### config.mk
export PLATFORM = asap7
export DESIGN_NAME = prog_clock_divider
export DESIGN_NICKNAME = d
export VERILOG_FILES = /design/src/rtl/prog_clock_divider.sv
export SDC_FILE = /design/constraint.sdc
export NUM_CORES = 1
export LEC_CHECK = 0
export ABC_AREA = 0
export BUFFER_PORTS_ARGS = -buffer_cell BUFx2_ASAP7_75t_R
export CAP_MARGIN = 20
export CORE_UTILIZATION = 25
export CORNER = BC
export CTS_BUF_LIST = BUFx16f_ASAP7_75t_R
export DETAILED_ROUTE_END_ITERATION = 8
export GPL_TIMING_DRIVEN = 0
export PLACE_DENSITY = 0.53
export SLEW_MARGIN = 0
export SYNTH_ARGS = -nofsm -noshare
export SYNTH_HDL_FRONTEND = slang
export SYNTH_SLANG_ARGS = --single-unit
### constraint.sdc
# times in ps, capacitances in fF
create_clock -name clk -period 280 [get_ports clk]
set_input_delay 14 -clock clk [delete_from_list [all_inputs] [get_ports clk]]
set_output_delay 14 -clock clk [all_outputs]
set_load 1 [all_outputs]
### src/rtl/prog_clock_divider.sv
// Run-time programmable clock divider: divides clk by 2*N, square or single-pulse output.
// A shadowed divisor/mode is applied only at a period boundary or while disabled.
module prog_clock_divider #(
  parameter int unsigned CNT_W        = 8,
  parameter int unsigned DIV_DEFAULT  = 2,
  parameter bit          MODE_DEFAULT = 1'b0
) (
  input  logic             clk,
  input  logic             reset,
  input  logic             en,
  input  logic [CNT_W-1:0] div_in,
  input  logic             mode_in,
  input  logic             div_load,
  output logic             div_ack,
  output logic             div_err,
  output logic             clk_out,
  output logic             tick_rise,
  output logic             tick_fall,
  output logic             pending
);

  logic [CNT_W-1:0] cnt_q, cnt_d;
  logic             phase_q, phase_d;
  logic             clk_out_q, clk_out_d;
  logic             tick_rise_q, tick_rise_d;
  logic             tick_fall_q, tick_fall_d;
  logic             div_ack_q, div_ack_d;
  logic             div_err_q, div_err_d;
  logic             pending_q, pending_d;
  logic [CNT_W-1:0] n_act_q, n_act_d;
  logic             mode_act_q, mode_act_d;
  logic [CNT_W-1:0] sh_div_q, sh_div_d;
  logic             sh_mode_q, sh_mode_d;

  logic             load_ok;
  logic             terminal;
  logic             boundary;
  logic             apply;

  // Next-state: counting, phase/strobe generation and shadow handling.
  always_comb begin
    cnt_d       = cnt_q;
    phase_d     = phase_q;
    clk_out_d   = 1'b0;
    tick_rise_d = 1'b0;
    tick_fall_d = 1'b0;
    div_ack_d   = 1'b0;
    div_err_d   = 1'b0;
    pending_d   = pending_q;
    n_act_d     = n_act_q;
    mode_act_d  = mode_act_q;
    sh_div_d    = sh_div_q;
    sh_mode_d   = sh_mode_q;

    load_ok  = div_load && (div_in != '0);
    terminal = (cnt_q == n_act_q - CNT_W'(1));
    boundary = en && terminal && phase_q;
    apply    = (!en || boundary) && (pending_q || load_ok);

    div_err_d = div_load && (div_in == '0);

    if (!en) begin
      cnt_d   = '0;
      phase_d = 1'b0;
    end else if (terminal) begin
      cnt_d       = '0;
      phase_d     = !phase_q;
      tick_rise_d = !phase_q;
      tick_fall_d = phase_q && !mode_act_q;
    end else begin
      cnt_d = cnt_q + CNT_W'(1);
    end

    if (en) begin
      clk_out_d = mode_act_q ? tick_rise_d : phase_d;
    end

    // A load arriving on the applying edge bypasses the shadow.
    if (apply) begin
      n_act_d    = load_ok ? div_in  : sh_div_q;
      mode_act_d = load_ok ? mode_in : sh_mode_q;
      cnt_d      = '0;
      phase_d    = 1'b0;
      pending_d  = 1'b0;
      div_ack_d  = 1'b1;
    end else if (load_ok) begin
      sh_div_d  = div_in;
      sh_mode_d = mode_in;
      pending_d = 1'b1;
    end
  end

  always_ff @(posedge clk) begin
    if (reset) begin
      cnt_q       <= '0;
      phase_q     <= 1'b0;
      clk_out_q   <= 1'b0;
      tick_rise_q <= 1'b0;
      tick_fall_q <= 1'b0;
      div_ack_q   <= 1'b0;
      div_err_q   <= 1'b0;
      pending_q   <= 1'b0;
      n_act_q     <= CNT_W'(DIV_DEFAULT);
      mode_act_q  <= MODE_DEFAULT;
      sh_div_q    <= CNT_W'(DIV_DEFAULT);
      sh_mode_q   <= MODE_DEFAULT;
    end else begin
      cnt_q       <= cnt_d;
      phase_q     <= phase_d;
      clk_out_q   <= clk_out_d;
      tick_rise_q <= tick_rise_d;
      tick_fall_q <= tick_fall_d;
      div_ack_q   <= div_ack_d;
      div_err_q   <= div_err_d;
      pending_q   <= pending_d;
      n_act_q     <= n_act_d;
      mode_act_q  <= mode_act_d;
      sh_div_q    <= sh_div_d;
      sh_mode_q   <= sh_mode_d;
    end
  end

  assign clk_out   = clk_out_q;
  assign tick_rise = tick_rise_q;
  assign tick_fall = tick_fall_q;
  assign div_ack   = div_ack_q;
  assign div_err   = div_err_q;
  assign pending   = pending_q;

endmodule

**Word level (Yosys, flattened, before mapping)**

Index checks and enable logic that the tools add are counted.
Widths: inputs -> output; s select.

- Bits in registers: 33
- Latch bits: 0
- Memory bits (writable): 0
- Bits in read-only memories: 0
- Input bits: 13
- Output and inout port bits: 6
- Logic and storage cells: 42
- Memories: 0

- Add/subtract/negate cells: 2
- Multipliers: 0
- Div/mod/pow operators: 0
- $lt $le $gt $ge: 0
- Eq/ne operators: 1
- Shifts and indexed selects: 0
- Mux-type cells: 8
- Bitwise operators: 2
- Reductions and logical operators: 17

Operator list:

| operator | number |
|---|---|
| $add 8x1->8 const B | 1 |
| $eq 8x8->1 | 1 |
| $logic_not 8->1 | 1 |
| $mux 8 | 1 |
| $reduce_bool 8->1 | 1 |
| $sub 8x1->8 const B | 1 |
| $mux 1 | 7 |
| $logic_and 1x1->1 | 6 |
| $reduce_or 2->1 | 2 |
| $reduce_or 4->1 | 1 |
| $logic_not 1->1 | 3 |
| $reduce_or 3->1 | 1 |
| $logic_or 1x1->1 | 2 |
| $not 1->1 | 2 |

**Depth between registers and ports, before layout**

- Depth after elaboration: 7
- Depth in mapped cells: 8
- Gate-level depth less buffers: 6

**Least setup slack after synthesis**

OpenSTA, ideal clock, no wires.

- Path type: register to register
- Start: reg n_act_q[1]
- End: reg phase_q
- Library setup time: 14.3 ps
- Arrival time: 210.6 ps
- Required time: 265.7 ps
- Setup slack: 55.1 ps
- Stages on the path, launching flop included: 9
- Buffers on the path: 2
- Period minus slack after synthesis: 224.9 ps
- Path through: DFFHQNx1 AND4x1 BUFx6f AOI211x1 OR4x1 OA211x2 BUFx6f OR2x2 AOI21x1

- Cells in the longest elaborated chain, start to end: 7
- Elaborated cells on any way between the ends: 9
- Those cells by class: add/sub (1); eq/ne (1); mux (2); reduce/logical (5)

Ends and longest elaborated chain:

| item | RTL line | RTL |
|---|---|---|
| start, declared | 30 | `logic [CNT_W-1:0] n_act_q, n_act_d;` |
| start signal, assigned | 103 | `n_act_q <= CNT_W'(DIV_DEFAULT);` |
| start signal, assigned | 116 | `n_act_q <= n_act_d;` |
| $sub 8x1->8 * | 56 | `terminal = (cnt_q == n_act_q - CNT_W'(1));` |
| $eq 8x8->1 * | 56 |  |
| $logic_and 1x1->1 (2 in a row) | 57 | `boundary = en && terminal && phase_q;` |
| $logic_or 1x1->1 | 58 | `apply = (!en \|\| boundary) && (pending_q \|\| load_ok);` |
| $logic_and 1x1->1 | 58 |  |
| $reduce_or 2->1 (no source line) | - |  |
| end signal, assigned | 109 | `phase_q <= phase_d;` |
| end, declared | 23 | `logic phase_q, phase_d;` |

Mark *: on every way between the ends. The rest lies on a longest branch, timed or not.
A chain may end at the register's enable or synchronous reset.

**Worst setup path in the final report**

Ends and elaborated chain as after synthesis.

==> run metrics <==
die width 12.59 µm; Clock transition at path regs between 8 and 9 ps; Hold WC Path Type input port to flop; first-pass GRT wire length just under 900 µm; power density over the cells about 16000 mW/mm²; Synth Net Count around 240; Mapped Cells 223; critical path launch point type flop; Crit Path Category flop to flop; largest net degree at the start of global routing 11; Port Buffers 18; Core Footprint between 100 and 150 µm²; Leak about 0.021 µW; final hold violations 0; Logic pwr share 15.0%; # nets final between 200 and 300; Netlist Area Pre-Place approximately 28 µm²; worst-skew pair later-pin latency between 30 and 40 ps; CTS tree done; Tot GR Track Use about 4.3%; worst-path fanout max 10; post-CTS setup buffers 0; ANT cells 0; fillcell total 511; share of layout cells above drive strength 1 a little over a third; remaining antenna violation count 0; gr ovfl total 0; clock skew between 2 and 2.5 ps; M3 wire length about 240 µm; Net Sw Frac between 20% and 30%; routed len/inst between 1.5 and 2 µm; drt initial violations 42; area growth from synthesis to layout 18.94%; Post-CTS Hold Buffers 0; Flop pwr share ~38%; RD Place Congestion roughly 0.52; DRT M2 WL around 250 µm; routed wl M4 around 26 µm; yosys warns 1; Net Switching approximately 130 µW; post-DP HPWL 407.1 µm; Rows 38; clock sink total 33; highest-count cells in the layout ignoring fill and taps 33 x DFFHQNx1, 29 x INVx1, 28 x BUFx2; worst-margin pin slew 69.39 ps; fmax 4200 MHz; Die Span Y roughly 13 µm; fin. max-slew vios 0; Rel. slew slack 78.31%; H-Tree Depth 2; WP data arrival 258 ps; post_cts resized 0; CP Capture Type flop; most common cell after layout, fill and taps aside DFFHQNx1; Vias/cell between 5 and 6; die area approximately 160 µm²; setup ws final 41.92 ps; Root Buffer BUFx16f; clock network fraction of total power a little under half; total CTS buffers 5; Worst IR Drop VDD 5.454 mV; final WL ~530 µm; # IOs 19; vias in the first global route 1869; #FFs+latches synth 33; max cap viols 0; CP required 300 ps; Internal 393.2 µW; fin crit period roughly 240 ps; pre-CTS WS ~40 ps; DRC violations left 0; starting density of the core about 26%; Setup Total Neg Slack 0 ps; Avg Synthesized Cell Area roughly 0.13 µm²; final period utilization ~85%; Yosys cell types 30; DRT Pass-1 Iters 3; Seq/Total Area, Yosys around a third; vias around 1900; deepest clock path buffer count 2; RSZ-0062 raised after global routing no; setup violators final 0; status finished, final reports clean
Yosys cell counts:
| master | n | share of area [%] |
|---|---|---|
| OR3x1 | 5 | 1.6 |
| XNOR2x2 | 7 | 4.0 |
| NOR2x1 | 7 | 2.2 |
| AO21x2 | 7 | 2.5 |
| NAND2x1 | 22 | 6.9 |
| OR2x2 | 12 | 3.7 |
| OR4x1 | 4 | 1.5 |
| NAND3x1 | 1 | 0.57 |
| OA21x2 | 2 | 0.73 |
| AND5x1 | 2 | 0.83 |
| NOR3x1 | 1 | 0.57 |
| AO32x1 | 10 | 4.2 |
| INVx1 | 29 | 4.5 |
| BUFx3 | 2 | 0.62 |
| XOR2x2 | 6 | 3.4 |
| AOI211x1 | 9 | 5.6 |
| BUFx6f | 2 | 1.0 |
| DFFHQNx1 | 33 | 34 |
| AOI22x1 | 1 | 0.52 |
| NOR2x2 | 1 | 0.52 |
| BUFx2 | 10 | 2.6 |
| OR3x2 | 1 | 0.36 |
| AOI21x1 | 4 | 1.7 |
| OAI21x1 | 2 | 0.83 |
| AND3x1 | 14 | 4.4 |
| AND2x2 | 9 | 2.8 |
| AO22x1 | 2 | 0.94 |
| AND4x1 | 12 | 4.4 |
| OA211x2 | 3 | 1.2 |
| AO21x1 | 3 | 0.94 |
kinds of logic after synthesis:
logic type	count (synthesis)	synth area share (%)
AOI/OAI and AO/OA	43	19.20
DFF	33	34.34
buffers and inverters	43	8.793
and+or+nand+nor	91	30.23
xor gates and xnor gates	13	7.440
power groups by stage:
| stage | registers, µW | logic [µW] | clock network [µW] |
|---|---|---|---|
| after detailed placement | 200 | 78.8 | 0 |
| after global placement | 200 | 78.5 | 0 |
| final | 196 | 78.4 | 249 |
| after global routing | 197 | 82.6 | 257 |
| after CTS | 196 | 78.9 | 251 |
| after floorplan | 199 | 65.0 | 0 |
through the flow:
step                power (µW)  area, µm²  utilization, %  cells  hold slack [ps]
floorplan                264.3      28.02               -    223            21.39
detailed placement       279.0      31.55           29.20    317            37.37
global route             536.0      33.33           30.85    325            8.797
global placement         278.7      31.55           29.20    317            37.66
CTS                      526.7      33.33           30.85    325            6.197
finish                   523.2      33.33           30.85    325            7.537
layer usage:
metal | vias up | part of all wire, % | global-route usage (%)
M4 | 20 | 4.9 | 1.257
M6 | 0 | 0 | 0
M1 | 813 | - | -
M2 | 1002 | 47 | 10.29
M7 | - | 0 | 0
M5 | 0 | 3.0 | 1.527
M3 | 62 | 45 | 7.781
flip-flops by register name (all words and copies together) (netlist names):
register	count
clk_out	1
tick_rise	1
cnt_q	8
n_act_q	8
sh_mode_q	1
div_err	1
div_ack	1
phase_q	1
sh_div_q	8
mode_act_q	1
pending	1
tick_fall	1
path summary, 6_finish.rpt:
check | start | end | slack, ps | cells past startpoint
worst max-delay path | n_act_q[1] | phase_q | 42 | 8
worst min-delay path | div_load | div_err | 8 | 4
worst min register to register | mode_act_q | tick_fall | 36 | 1
worst max register to register | n_act_q[1] | phase_q | 42 | 8
area by class of cell:
| type | instances | area (µm²) | area share (%) |
|---|---|---|---|
| sequential | 33 | 9.623 | 28.87 |
| timing repair buffer | 18 | 1.312 | 3.937 |
| inverter | 29 | 1.268 | 3.806 |
| clock buffer | 5 | 1.604 | 4.812 |
| multi-input combinational | 147 | 15.94 | 47.81 |
| buffer | 14 | 1.196 | 3.587 |
| tap | 76 | 2.216 | 6.649 |
| clock inverter | 3 | 0.1750 | 0.5249 |
worst max-delay path, stage by stage, from the launching register on:
cell	delay (ps)
DFFHQNx1	47
AND4x1	28
BUFx6f	17
AOI211x1	13
OR4x1	33
OA211x2	38
BUFx6f	21
OR2x2	19
AOI21x1	8
Note: power is estimated with default switching activity, not from simulation.
